===== src/rtl/fifo_flops_pkg.sv =====
// rtl/fifo_flops_pkg.sv - shared width helper and reset values for the flop-based FIFO
package fifo_flops_pkg;

    // Occupancy counter must represent 0..depth inclusive.
    function automatic int count_w(input int depth);
        return $clog2(depth + 1);
    endfunction

    // Pointer must index 0..depth-1; keep at least one bit.
    function automatic int ptr_w(input int depth);
        return (depth > 1) ? $clog2(depth) : 1;
    endfunction

    localparam logic [63:0] DOUT_RST_VAL = 64'h0;
    localparam logic        FLAG_RST_VAL = 1'b0;

endpackage


===== src/rtl/fifo_flops_ptr.sv =====
// rtl/fifo_flops_ptr.sv - modulo-depth pointer counter with increment enable
//
// Ports:
//   clk  - clock, rising edge
//   rst  - asynchronous active-low reset, forces ptr to 0
//   inc  - advance pointer by one this edge
//   ptr  - current pointer, wraps from depth-1 to 0
module fifo_flops_ptr
    import fifo_flops_pkg::*;
#(
    parameter int depth = 16
) (
    input  logic                      clk,
    input  logic                      rst,
    input  logic                      inc,
    output logic [ptr_w(depth)-1:0]   ptr
);

    localparam int PW = ptr_w(depth);
    localparam logic [PW-1:0] LAST = PW'(depth - 1);

    // Explicit wrap compare so non-power-of-two depths never index past the array.
    always_ff @(posedge clk or negedge rst) begin
        if (!rst) begin
            ptr <= '0;
        end else if (inc) begin
            if (ptr == LAST) begin
                ptr <= '0;
            end else begin
                ptr <= ptr + PW'(1);
            end
        end
    end

endmodule


===== src/rtl/fifo_flops_v2.sv =====
// rtl/fifo_flops_v2.sv - synchronous flop-array FIFO with registered read data and status flags
//
// Build option: define FIFO_FLOPS_ERR_EN to get sticky overflow/underflow flags
// cleared by clr_err; otherwise both flags are tied low and clr_err is ignored.
//
// Ports:
//   clk          - clock, rising edge
//   rst          - asynchronous active-low reset
//   push, Din    - write request and data
//   pop          - read request; Dout updates on the edge of an accepted pop
//   clr_err      - synchronous clear of sticky error flags
//   Dout         - registered read data, held when no pop is accepted
//   full, empty, almost_full, almost_empty - decoded from registered count
//   count        - occupancy 0..depth
//   overflow     - sticky, push rejected while full
//   underflow    - sticky, pop rejected while empty
module fifo_flops_v2
    import fifo_flops_pkg::*;
#(
    parameter int depth    = 16,
    parameter int bits     = 8,
    parameter int af_level = depth - 2,
    parameter int ae_level = 2
) (
    input  logic                      clk,
    input  logic                      rst,
    input  logic                      push,
    input  logic                      pop,
    input  logic [bits-1:0]           Din,
    input  logic                      clr_err,
    output logic [bits-1:0]           Dout,
    output logic                      full,
    output logic                      empty,
    output logic                      almost_full,
    output logic                      almost_empty,
    output logic [count_w(depth)-1:0] count,
    output logic                      overflow,
    output logic                      underflow
);

    localparam int CW = count_w(depth);
    localparam int PW = ptr_w(depth);
    localparam logic [CW-1:0] DEPTH_C = CW'(depth);
    localparam logic [CW-1:0] AF_C    = CW'(af_level);
    localparam logic [CW-1:0] AE_C    = CW'(ae_level);

    logic [bits-1:0] mem [depth];
    logic [PW-1:0]   wptr;
    logic [PW-1:0]   rptr;
    logic            push_ok;
    logic            pop_ok;

    // A push into a full FIFO is still fine when a pop frees the head slot on the same edge.
    assign push_ok = push && (!full || pop);
    assign pop_ok  = pop && !empty;

    assign full         = (count == DEPTH_C);
    assign empty        = (count == '0);
    assign almost_full  = (count >= AF_C);
    assign almost_empty = (count <= AE_C);

    fifo_flops_ptr #(.depth(depth)) u_wptr (
        .clk (clk),
        .rst (rst),
        .inc (push_ok),
        .ptr (wptr)
    );

    fifo_flops_ptr #(.depth(depth)) u_rptr (
        .clk (clk),
        .rst (rst),
        .inc (pop_ok),
        .ptr (rptr)
    );

    // Storage is deliberately not reset; count and pointers define validity.
    always_ff @(posedge clk) begin
        if (push_ok) begin
            mem[wptr] <= Din;
        end
    end

    // When full, wptr == rptr: the read samples the old entry before the write lands.
    always_ff @(posedge clk or negedge rst) begin
        if (!rst) begin
            Dout <= DOUT_RST_VAL[bits-1:0];
        end else if (pop_ok) begin
            Dout <= mem[rptr];
        end
    end

    always_ff @(posedge clk or negedge rst) begin
        if (!rst) begin
            count <= '0;
        end else if (push_ok && !pop_ok) begin
            count <= count + CW'(1);
        end else if (pop_ok && !push_ok) begin
            count <= count - CW'(1);
        end
    end

`ifdef FIFO_FLOPS_ERR_EN
    // Setting takes priority over clr_err so an error in the clearing cycle is not lost.
    always_ff @(posedge clk or negedge rst) begin
        if (!rst) begin
            overflow  <= FLAG_RST_VAL;
            underflow <= FLAG_RST_VAL;
        end else begin
            if (push && !push_ok) begin
                overflow <= 1'b1;
            end else if (clr_err) begin
                overflow <= 1'b0;
            end
            if (pop && !pop_ok) begin
                underflow <= 1'b1;
            end else if (clr_err) begin
                underflow <= 1'b0;
            end
        end
    end
`else
    logic unused_clr_err;
    assign unused_clr_err = clr_err;
    assign overflow       = FLAG_RST_VAL;
    assign underflow      = FLAG_RST_VAL;
`endif

endmodule


===== config.mk =====
export PLATFORM = ihp-sg13g2
export DESIGN_NAME = fifo_flops_v2
export DESIGN_NICKNAME = d
export VERILOG_FILES = /design/src/rtl/fifo_flops_pkg.sv /design/src/rtl/fifo_flops_ptr.sv /design/src/rtl/fifo_flops_v2.sv
export SDC_FILE = /design/constraint.sdc
export NUM_CORES = 1
export LEC_CHECK = 0
export ABC_AREA = 1
export BUFFER_PORTS_ARGS = -buffer_cell sg13g2_buf_2
export CORE_MARGIN = 18
export CORE_UTILIZATION = 45
export CTS_BUF_LIST = sg13g2_buf_4
export CTS_CLUSTER_DIAMETER = 60
export DETAILED_ROUTE_END_ITERATION = 6
export HOLD_SLACK_MARGIN = 0.1
export PLACE_DENSITY = 0.69
export SETUP_SLACK_MARGIN = 0.3
export SLEW_MARGIN = 25
export SYNTH_ARGS = -nofsm -noshare
export SYNTH_HDL_FRONTEND = slang
export SYNTH_SLANG_ARGS = --single-unit

===== constraint.sdc =====
create_clock -name clk -period 1.4 [get_ports clk]
set_input_delay 0 -clock clk [delete_from_list [all_inputs] [get_ports clk]]
set_output_delay 0 -clock clk [all_outputs]
set_load 0.01 [all_outputs]

# --- Word level (Yosys, flattened, before mapping) ---
# Memories as Yosys holds them, arrays and structs flattened. A register that Yosys moved wholly into a read port is not among the register bits.
# Index checks and enable logic that the tools add are counted.
word_totals:
  register_bits: 13
  ram_bits: 128
  output_inout_bits: 19
  word_cells: 31
  mem_count: 1
op_classes:
  addsub: 4
  order_cmp: 2
  n_eq_ne: 3
  mux: 6
  n_reduce_logical: 12
mem_list:
  columns: ["name", "words", "word_bits", "read_ports", "rd_ports_with_merged_regs", "write_ports", "line_no", "source"]
  rows:
  - ["mem", 16, 8, 1, 1, 1, "fifo_flops_v2.sv:47", "logic [bits-1:0] mem [depth];"]
op_table:
  columns: ["cell", "count"]
  rows:
  - ["$mux 5", 2]
  - ["$add 4x1->4 const B", 2]
  - ["$eq 4x4->1 const B", 2]
  - ["$mux 4", 2]
  - ["$add 5x1->5 const B", 1]
  - ["$eq 5x5->1 const B", 1]
  - ["$ge 5x4->1 const B", 1]
  - ["$le 5x2->1 const B", 1]
  - ["$logic_not 1->1", 5]
  - ["$logic_not 5->1", 1]
  - ["$sub 5x1->5 const B", 1]
  - ["$logic_and 1x1->1", 4]
  - ["$mux 1", 2]
  - ["$reduce_bool 2->1", 1]
  - ["$logic_or 1x1->1", 1]

# --- Depth between registers and ports, before layout ---
# Gate-level depths: netlist of the first run.
depth:
  word_depth: 8
  depth_mapped: 15
  mapped_depth_nobuf: 14

# --- By module ---
# A second synthesis of the first run with hierarchy kept.
unflattened:
  cells_unflattened: 832
  area_unflattened_um2: 13161.7
modules_own_cells:
  columns: ["module", "n_inst", "cells_per_inst", "area_each_um2"]
  rows:
  - ["fifo_flops_v2", 1, 806, 12559.3]
  - ["fifo_flops_ptr", 2, 13, 301.2]

# --- Worst setup path before layout of the first run ---
# Ideal clock, no wire load.
synth_path:
  kind: "reg-to-reg"
  from: "register count[0]"
  to: "memory mem[7][7]"
  setup_time_ps: 126
  arrival_time_ps: 1107
  setup_slack_ps: 167
  stages_incl_launch_ff: 10
  path_cell_list: "dfrbpq_1 -> buf_16 -> nor2_2 -> nand4_1 -> nand2_2 -> nor3_2 -> nand2_2 -> buf_8 -> nand2_1 -> o21ai_1"
synth_between:
  elab_chain_len: 6
synth_rtl:
  columns: ["item", "line_no", "source"]
  rows:
  - ["start, declared", "fifo_flops_v2.sv:36", "output logic [count_w(depth)-1:0] count,"]
  - ["start signal, assigned", "fifo_flops_v2.sv:96", "count <= count + CW'(1);"]
  - ["start signal, assigned", "fifo_flops_v2.sv:98", "count <= count - CW'(1);"]
  - ["$eq 5x5->1", "fifo_flops_v2.sv:57", "assign full = (count == DEPTH_C);"]
  - ["$logic_not 1->1", "fifo_flops_v2.sv:54", "assign push_ok = push && (!full || pop);"]
  - ["$logic_or 1x1->1", "fifo_flops_v2.sv:54", null]
  - ["$logic_and 1x1->1", "fifo_flops_v2.sv:54", null]
  - ["$mux 1", "fifo_flops_v2.sv:78", "if (push_ok) begin"]
  - ["$mux 1 (not written as such)", "fifo_flops_v2.sv:79", "mem[wptr] <= Din;"]
  - ["end, declared", "fifo_flops_v2.sv:47", null]
# Every way passes these cells.

==> results.toml, run 1 <==
[synth]
synth_flop_cell = "dfrbpq_1"
synth.distinct_cells = 29
yosysWarnings = 1
synth_top_area_share_pct = 57.2
synth_area_leader_cell = "dfrbpq_1"
ys_seq_area_share_pct = 57.2
synth_area_um2 = 12800
netlist_instances = 770
ys_ff_latch = 149
synth.avg_cell_area_um2 = 16.6
synthTopCellsByArea = "dfrbpq_1 57%, o21ai_1 11%, nand2_1 8.6%"

[cts]
clock_latency_ps = 400
cts.clk_slew.worst_paths_ps = 40
cts_sinks = 149
cts_made_buffers = 49
cts-root-buf = "buf_4"
tritoncts = "built"
htreeDepth = 5
cts.path.max_buffers = 3

[placement]
dp_hpwl_mm = 18.7
port_buffers = 28
gp_congestion = 0.459
post-place-cells = 976

[worst_hold_path]
min_to = "mem[13][2]$_DFFE_PP_"
worstHoldPathType = "input pin to flop"
hp-start = "Din[2]"
hold_depth = 4

[timing]
relSlewSlack_pct = 88.0
rsz0062_at_grt = "true"
setup_tns_ps = 0
period_share_pct = 86.0
hold_violations = 0
period_minus_slack_ps = 1200
skew_ps = 13.3
final-setup-viol-count = 0
tightestPinTransition_ps = 301
max_freq_mhz = 830
drv_fanout = 1
slew_violations = 0

[global_routing]
grt_pass1_wl_mm = 40.7
grt_max_degree = 17
grt_pass1_vias = 6150
globalRouteOverflowTotal = 0
grt.total_usage_pct = 8.50
antenna_found_initial = 0

[pwr]
p_leak_nw = 806
power.density_nw_per_um2 = 1010
ir_drop_mv = 25.8

[die]
core_um2 = 27900
rows = 44
taps = 0
initial_core_util_pct = 45.7
die-height_um = 204
io_pins = 32
die_area_um2 = 41800
die-width_um = 204

[critical_path]
reg2reg_slack_ps = 200
startpoint_type = "flop"
slowest_stage = "dfrbpq_2"
worstPathArrival_ps = 1470
crit_fanout = 6
r2r_start = "u_rptr.ptr[0]$_DFFE_PN0P_"
regToRegEndpoint = "Dout[4]$_DFFE_PN0P_"
crit_type = "flop to flop"
slowest_delay_ps = 230
cp.required_ps = 1660
cp_common_cell = "o21ai_1"
endpoint_kind = "flop"
crit_chain = "buf_4 > buf_2 > o21ai_1 > a21oi_1 > a221oi_1 > nor2_1 > o21ai_1 > a22oi_1"
rr_worst_depth = 8

[final_layout]
final_common_cell = "o21ai_1"
drive_above_1_share_pct = 26.6
layout_common_cells = "154 x o21ai_1, 142 x dfrbpq_1, 128 x tiehi, 92 x nand2_2, 80 x nand2_1"
syn_to_final_growth_pct = 32.3
diodes = 0
layoutNonFillerInstCount = 1090
final_nets = 1094

[drt]
drt-initial-drc-count = 377
viasPerCell = 5.62
drt_wl_total_mm = 26.6
vias = 6131
dr.pass1.iters = 5
drc = 0
antenna_left = 0
wl_per_cell_um = 24.4

[outcome]
status = "finished with violations"
violations = "fanout limit"

[job]
drv_cap = 0
[flip-flops by register name, indices dropped and copies added (netlist names)]
register,count
u_wptr.ptr,4
Dout,8
u_rptr.ptr,4
mem,128
count,5
[worst max-delay path by stage]
stage / startpoint / endpoint / cells past startpoint
3_3_place_gp: count[2]$_DFFE_PN0P_ / count[3]$_DFFE_PN0P_ / 14
3_5_place_dp: count[2]$_DFFE_PN0P_ / count[3]$_DFFE_PN0P_ / 14
6_report: u_rptr.ptr[0]$_DFFE_PN0P_ / Dout[4]$_DFFE_PN0P_ / 8
5_1_grt: count[2]$_DFFE_PN0P_ / count[2]$_DFFE_PN0P_ / 10
4_1_cts: u_rptr.ptr[0]$_DFFE_PN0P_ / Dout[4]$_DFFE_PN0P_ / 8
2_1_floorplan: count[0]$_DFFE_PN0P_ / mem[7][7]$_DFFE_PP_ / 9
[synth_stat cells (11+ instances only)]
master,n
o21ai_1,154
nand2_1,152
dfrbpq_1,149
nand3_1,54
nand2b_1,45
inv_1,32
a21oi_1,29
buf_1,29
nor2_1,22
nand2_2,20
a22oi_1,15
buf_2,11
[per-stage QoR]
stage / worst slack (ps) / total power, W / hold slack, ps / utilization [%] / cell area (um^2)
2_1_floorplan: 194 / 0.0118 / 97.0 / - / 13700
3_3_place_gp: 122 / 0.0133 / 214 / 51.3 / 14300
3_5_place_dp: 55.8 / 0.0134 / 220 / 51.3 / 14300
4_1_cts: 224 / 0.0166 / 180 / 58.3 / 16300
5_1_grt: 114 / 0.0181 / 151 / 60.5 / 16900
6_report: 196 / 0.0171 / 189 / 60.5 / 16900
[final cells by class]
type / count / area [um^2]
fillers: 1449 / 11000
flip-flops and latches: 149 / 7310
inverters: 33 / 198
clock buffers: 49 / 711
clock inverters: 11 / 59.9
multi-input cells: 536 / 5110
tie cells: 130 / 943
repair buffers: 182 / 2560
[cells by family after synthesis]
family / after synthesis / synth area share (%)
AOI/OAI and AO/OA: 213 / 15.9
xor gates and xnor gates: 7 / 0.796
buffers and inverters: 83 / 5.37
DFF: 149 / 57.2
other: 2 / 0.114
and+or+nand+nor: 316 / 20.6
[worst max-delay path, delay by kind of cell, from the launching register on]
family / cells / cell delay (ps)
compound gates: 5 / 530
flops: 1 / 230
buf+inv: 2 / 210
simple gates: 1 / 100
[what timing repair did]
item                       4_1_cts  5_1_grt
hold buffers                    11        0
setup buffers                   27       16
setup endpoints to repair      141      144
pin swaps                       26       26
resized for setup              141       99
hold endpoints to repair       112        0
[metal layers]
layer   wire, um  track usage (%)  vias to the layer above
Metal5        47                0                        -
Metal4       968            0.182                        7
Metal2     14000             21.1                     2766
Metal1         -                -                     3225
Metal3     11500             13.6                      133
[where the power goes]
part           internal (W)  switching, W
Sequential          0.00834      0.000779
Clock               0.00130       0.00112
Combinational       0.00268       0.00291
Note: power is estimated with default switching activity, not from simulation.
==> inputs of run 2 (changes only) <==
Settings changed: ABC_AREA 1 to default, TNS_END_PERCENT from default to 10.
==> run 2 against run 1 <==
Net effect:
- cell count shrank 31%
- the flow still finishes with violations (fanout limit)
- combinational power fell by 2%
- highest routed layer is now Metal4
- critical endpoint is now Dout[1]$_DFFE_PN0P_
- clock-buffer cell count stayed put
- via count fell by 28%
==> results.toml, run 2 <==
[cts]
clock_latency_ps = 400
cts_sinks = 149
cts_made_buffers = 49
cts.clk_slew.worst_paths_ps = 40
cts-root-buf = "buf_4"
htreeDepth = 5
cts.path.max_buffers = 3
tritoncts = "built"

[placement]
port_buffers = 28
post-place-cells = 662
gp_congestion = 0.466
dpl-instance-area_um2 = 14100
dp_hpwl_mm = 16.0

[global_routing]
grt_pass1_wl_mm = 35.1
grt_pass1_vias = 4832
antenna_found_initial = 0
globalRouteOverflowTotal = 0
grt.total_usage_pct = 7.48
grt_max_degree = 17

[timing]
max_freq_mhz = 836
period_minus_slack_ps = 1200
hold_violations = 0
tightestPinTransition_ps = 364
rsz0062_at_grt = "true"
period_share_pct = 85.4
setup_tns_ps = 0
slew_violations = 0
finalHoldWorstSlack_ps = 178
relSlewSlack_pct = 85.5
final-setup-viol-count = 0
drv_fanout = 1
skew_ps = 14.3

[pwr]
ir_drop_mv = 20.9
p_total_w = 0.0172
power.density_nw_per_um2 = 1100
p_leak_nw = 888

[critical_path]
reg2reg_slack_ps = 200
worstPathArrival_ps = 1470
slowest_delay_ps = 260
crit_buf_inv = 1
cp.required_ps = 1670
crit_fanout = 7
r2r_start = "u_rptr.ptr[1]$_DFFE_PN0P_"
crit_chain = "buf_4 > mux4_1 > mux2_1 > mux2_1 > mux2_1"
regToRegEndpoint = "Dout[1]$_DFFE_PN0P_"
rr_worst_depth = 5
endpoint_kind = "flop"
startpoint_type = "flop"
cp_common_cell = "mux2_1"
critPathTopFamily = "multiplexers"
crit_type = "flop to flop"
slowest_stage = "mux4_1"

[drt]
dr.pass1.iters = 4
antenna_left = 0
drt-initial-drc-count = 197
viasPerCell = 5.90
wl_metal4_um = 294
wl_metal3_mm = 10.1
wl_metal2_mm = 12.3
wl_per_cell_um = 30.2
drt_wl_total_mm = 22.7
vias = 4433
drc = 0

[synth]
yosysWarnings = 1
synth_area_leader_cell = "dfrbpq_1"
ys_seq_area_share_pct = 56.6
synth.distinct_cells = 33
synth.avg_cell_area_um2 = 26.5
ys_ff_latch = 149
synth_area_um2 = 12900
synth_top_area_share_pct = 56.6
synthTopCellsByArea = "dfrbpq_1 57%, mux2_1 23%, mux4_1 9.5%"
synth.most_common_cell = "mux2_1"
synth_flop_cell = "dfrbpq_1"
netlist_instances = 487
synth_commonest_cells = "160 x mux2_1, 149 x dfrbpq_1, 32 x mux4_1"

[job]
drv_cap = 0

[final_layout]
final_common_cell = "mux2_1"
top_register = "mem"
drive_above_1_share_pct = 19.6
final_nets = 755
final_area_um2 = 15600
syn_to_final_growth_pct = 21.3
nFillCells = 1428
seq_area_um2 = 7310
layout_top_registers = "mem (128), Dout (8), count (5)"
largest_register_ffs = 128
layoutNonFillerInstCount = 751
layout_common_cells = "159 x mux2_1, 143 x dfrbpq_1, 128 x tiehi, 67 x buf_4, 45 x buf_1"
multi_input_area_um2 = 5040
diodes = 0

[die]
rows = 44
die-height_um = 205
taps = 0
initial_core_util_pct = 45.9
die_area_um2 = 42100
die-width_um = 205
io_pins = 32
core_um2 = 28100

[worst_hold_path]
hp-start = "Din[2]"
min_to = "mem[13][2]$_DFFE_PP_"
hold_depth = 3
worstHoldPathType = "input pin to flop"

[outcome]
status = "finished with violations"
violations = "fanout limit"
==> run 2: cell types whose count changed in the layout (fill, tap and decap cells not counted), moves of 24 or more <==
cell      change
mux2_1      +159
o21ai_1     -150
nand2_2      -87
nand2_1      -72
nand3_1      -50
buf_8        -45
nand2b_1     -40
mux4_1       +32
inv_1        -24
==> run 2: worst reg2reg max path, stage delays in order (launching register included) <==
cell and delay (ps):
dfrbpq_2 230, buf_4 180, mux4_1 270, mux2_1 150, mux2_1 130, mux2_1 120
==> run 2: stage by stage <==
step           setup WS (ps)  utilization (%)
2_1_floorplan            259                -
3_5_place_dp            47.8             50.2
5_1_grt                  162             55.6
6_report                 204             55.6
3_3_place_gp            37.9             50.2
4_1_cts                  181             55.0
==> run 2: layout make-up <==
type / count / area share (%)
sequential: 149 / 46.8
inverter: 6 / 0.267
timing repair buffer: 128 / 9.81
tie: 130 / 6.03
clock inverter: 11 / 0.383
clock buffer: 49 / 4.55
multi-input combinational: 278 / 32.2
==> run 2: layer usage <==
layer   track usage, %  vias to the layer above  share of wire, %
Metal4          0.0423                        0               1.3
Metal2            18.9                     2078                54
Metal5               0                        -                 0
Metal3            11.8                       51                44
Metal1               -                     2304                 -
==> run 2: how the worst max path moves through the flow <==
| stage | startpoint | to | slack (ps) | cells after the start |
|---|---|---|---|---|
| finish | u_rptr.ptr[1]$_DFFE_PN0P_ | Dout[1]$_DFFE_PN0P_ | 200 | 5 |
| global placement | u_wptr.ptr[0]$_DFFE_PN0P_ | mem[14][7]$_DFFE_PP_ | 40 | 4 |
| global route | count[4]$_DFFE_PN0P_ | mem[13][6]$_DFFE_PP_ | 160 | 6 |
| detailed placement | u_wptr.ptr[0]$_DFFE_PN0P_ | mem[14][1]$_DFFE_PP_ | 50 | 4 |
| CTS | count[1]$_DFFE_PN0P_ | mem[6][6]$_DFFE_PP_ | 180 | 6 |
| floorplan | count[1]$_DFFE_PN0P_ | mem[13][0]$_DFFE_PP_ | 260 | 6 |
==> run 2: cells by family (layout without fill, tap and decap cells) <==
logic type / Yosys count / count (layout) / synth area share, %
AO/OA/AOI/OAI: 17 / 17 / 1.46
flip-flops: 149 / 149 / 56.6
multiplexers: 192 / 192 / 32.0
buffers and inverters: 58 / 194 / 4.69
XOR/XNOR: 10 / 10 / 1.13
AND/OR/NAND/NOR: 59 / 59 / 4.04
other: 2 / 130 / 0.113
==> run 2: power breakdown <==
| group | switching (W) | internal [W] |
|---|---|---|
| registers | 0.000726 | 0.00862 |
| clock network | 0.00110 | 0.00130 |
| logic | 0.00199 | 0.00351 |
==> run 2: timing repair <==
| action | 4_1_cts | 5_1_grt |
|---|---|---|
| resized for setup | 36 | 32 |
| endpoints found under the hold margin | 124 | 0 |
| hold buffers | 12 | 0 |
| setup endpoints to repair | 145 | 148 |
| setup buffers | 15 | 2 |
| pin swaps | 3 | 5 |
==> inputs of run 3 (changes only) <==
Settings changed: ABC_AREA from default to 1, CORE_UTILIZATION 45 to 27, PLACE_DENSITY 0.69 to 0.47.
==> run 3 against run 2 <==
Net effect:
- the flow still finishes with violations (fanout limit)
- fmax down 1.2%
- clock power about the same
- power down 2.4%
- sequential share of layout area down 1.8 points
- utilization down 21 points
- largest power group unchanged
==> results.toml, run 3 (synthesis gave the netlist of run 1 again) <==
[outcome]
status = "finished with violations"
violations = "fanout limit"

[final_layout]
syn_to_final_growth_pct = 27.3
layout_top_registers = "mem (128), Dout (8), count (5)"
layoutNonFillerInstCount = 1088
largest_register_ffs = 128
final_area_um2 = 16200
top_register = "mem"
layout_common_cells = "154 x o21ai_1, 150 x nand2_1, 143 x dfrbpq_1, 128 x tiehi, 70 x buf_1"
drive_above_1_share_pct = 18.8
diodes = 0
final_common_cell = "o21ai_1"
finish.utilization_pct = 34.8
final_nets = 1092

[critical_path]
critPathTopFamily = "buffers and inverters"
crit_buf_inv = 7
startpoint_type = "flop"
reg2reg_slack_ps = 190
cp-endpoint = "u_rptr.ptr[3]$_DFFE_PN0P_"
cp.required_ps = 1660
worstPathArrival_ps = 1470
cp-startpoint = "u_rptr.ptr[0]$_DFFE_PN0P_"
crit_type = "flop to flop"
endpoint_kind = "flop"
cp_common_cell = "buf_1"
crit_fanout = 6
r2r_start = "u_rptr.ptr[0]$_DFFE_PN0P_"
cp.depth = 10
rr_worst_depth = 10
slowest_delay_ps = 250
crit_chain = "nand2_2 > buf_1 > buf_1 > buf_1 > buf_2 > buf_1 > buf_1 > buf_2 > nor3_2 > xnor2_1"
regToRegEndpoint = "u_rptr.ptr[3]$_DFFE_PN0P_"
slowest_stage = "dfrbpq_2"

[timing]
setup_tns_ps = 0
slew_violations = 0
max_freq_mhz = 826
finalHoldWorstSlack_ps = 195
tightestPinTransition_ps = 315
final-setup-viol-count = 0
skew_ps = 7.03
hold_violations = 0
drv_fanout = 1
period_minus_slack_ps = 1210
rsz0062_at_grt = "true"
period_share_pct = 86.5
relSlewSlack_pct = 87.4

[placement]
gp_congestion = 0.474
port_buffers = 28
dpl-instance-area_um2 = 14500
post-place-cells = 980
dp_hpwl_mm = 20.6

[cts]
clock_latency_ps = 400
cts_sinks = 149
cts.path.max_buffers = 3
cts-root-buf = "buf_4"
cts_made_buffers = 49
tritoncts = "built"
cts.clk_slew.worst_paths_ps = 40
htreeDepth = 5

[drt]
drt_wl_total_mm = 28.0
antenna_left = 0
drc = 0
wl_per_cell_um = 25.7
viasPerCell = 5.47
vias = 5950
drt-initial-drc-count = 208
dr.pass1.iters = 4

[pwr]
p_leak_nw = 1970
power.density_nw_per_um2 = 1040
ir_drop_mv = 22.1

[global_routing]
grt_max_degree = 17
grt.total_usage_pct = 5.79
grt_pass1_vias = 6198
grt_pass1_wl_mm = 42.0
antenna_found_initial = 0
globalRouteOverflowTotal = 0

[die]
die-height_um = 253
rows = 57
initial_core_util_pct = 27.3
die_area_um2 = 64200
core_um2 = 46700
die-width_um = 253
taps = 0
io_pins = 32

[job]
drv_cap = 0

[worst_hold_path]
worstHoldPathType = "input pin to async pin"
## run 3: final cells by class
cell class | count | area (um^2)
Clock buffer | 49 | 711
Tie cell | 130 | 943
Clock inverter | 11 | 59.9
Inverter | 33 | 207
Fill cell | 3115 | 30500
Sequential cell | 149 | 7310
Timing Repair Buffer | 180 | 2180
Multi-Input combinational cell | 536 | 4830
## run 3: how the worst min path moves through the flow
stage,startpoint,end,slack [ps]
floorplan,rst,Dout[0]$_DFFE_PN0P_,100
global placement,rst,u_wptr.ptr[0]$_DFFE_PN0P_,240
detailed placement,rst,u_wptr.ptr[0]$_DFFE_PN0P_,240
CTS,rst,u_wptr.ptr[0]$_DFFE_PN0P_,180
global route,rst,Dout[3]$_DFFE_PN0P_,150
finish,rst,u_wptr.ptr[0]$_DFFE_PN0P_,190
## run 3: timing repair
action,4_1_cts,5_1_grt
hold endpoints to repair,91,0
gates resized for setup,56,21
hold buffers,11,0
setup buffers,24,13
setup endpoints to repair,137,141
pin swaps,34,19
## run 3: stage by stage
step	total power [W]	setup WS [ps]
2_1_floorplan	0.0118	194
3_3_place_gp	0.0136	113
3_5_place_dp	0.0137	94.8
4_1_cts	0.0167	224
5_1_grt	0.0178	73.9
6_report	0.0168	189
## run 3: power breakdown
part	internal, W	switching, W	total, W
registers	0.00834	0.000673	0.00901
clock network	0.00130	0.00112	0.00243
logic	0.00250	0.00289	0.00539
## run 3: routing by layer
metal   part of all wire, %  wire length, um  global-route usage, %
Metal2                   53            14900                   13.7
Metal4                 0.56              156                      0
Metal3                   46            13000                   9.84
Metal5                    0                0                      0
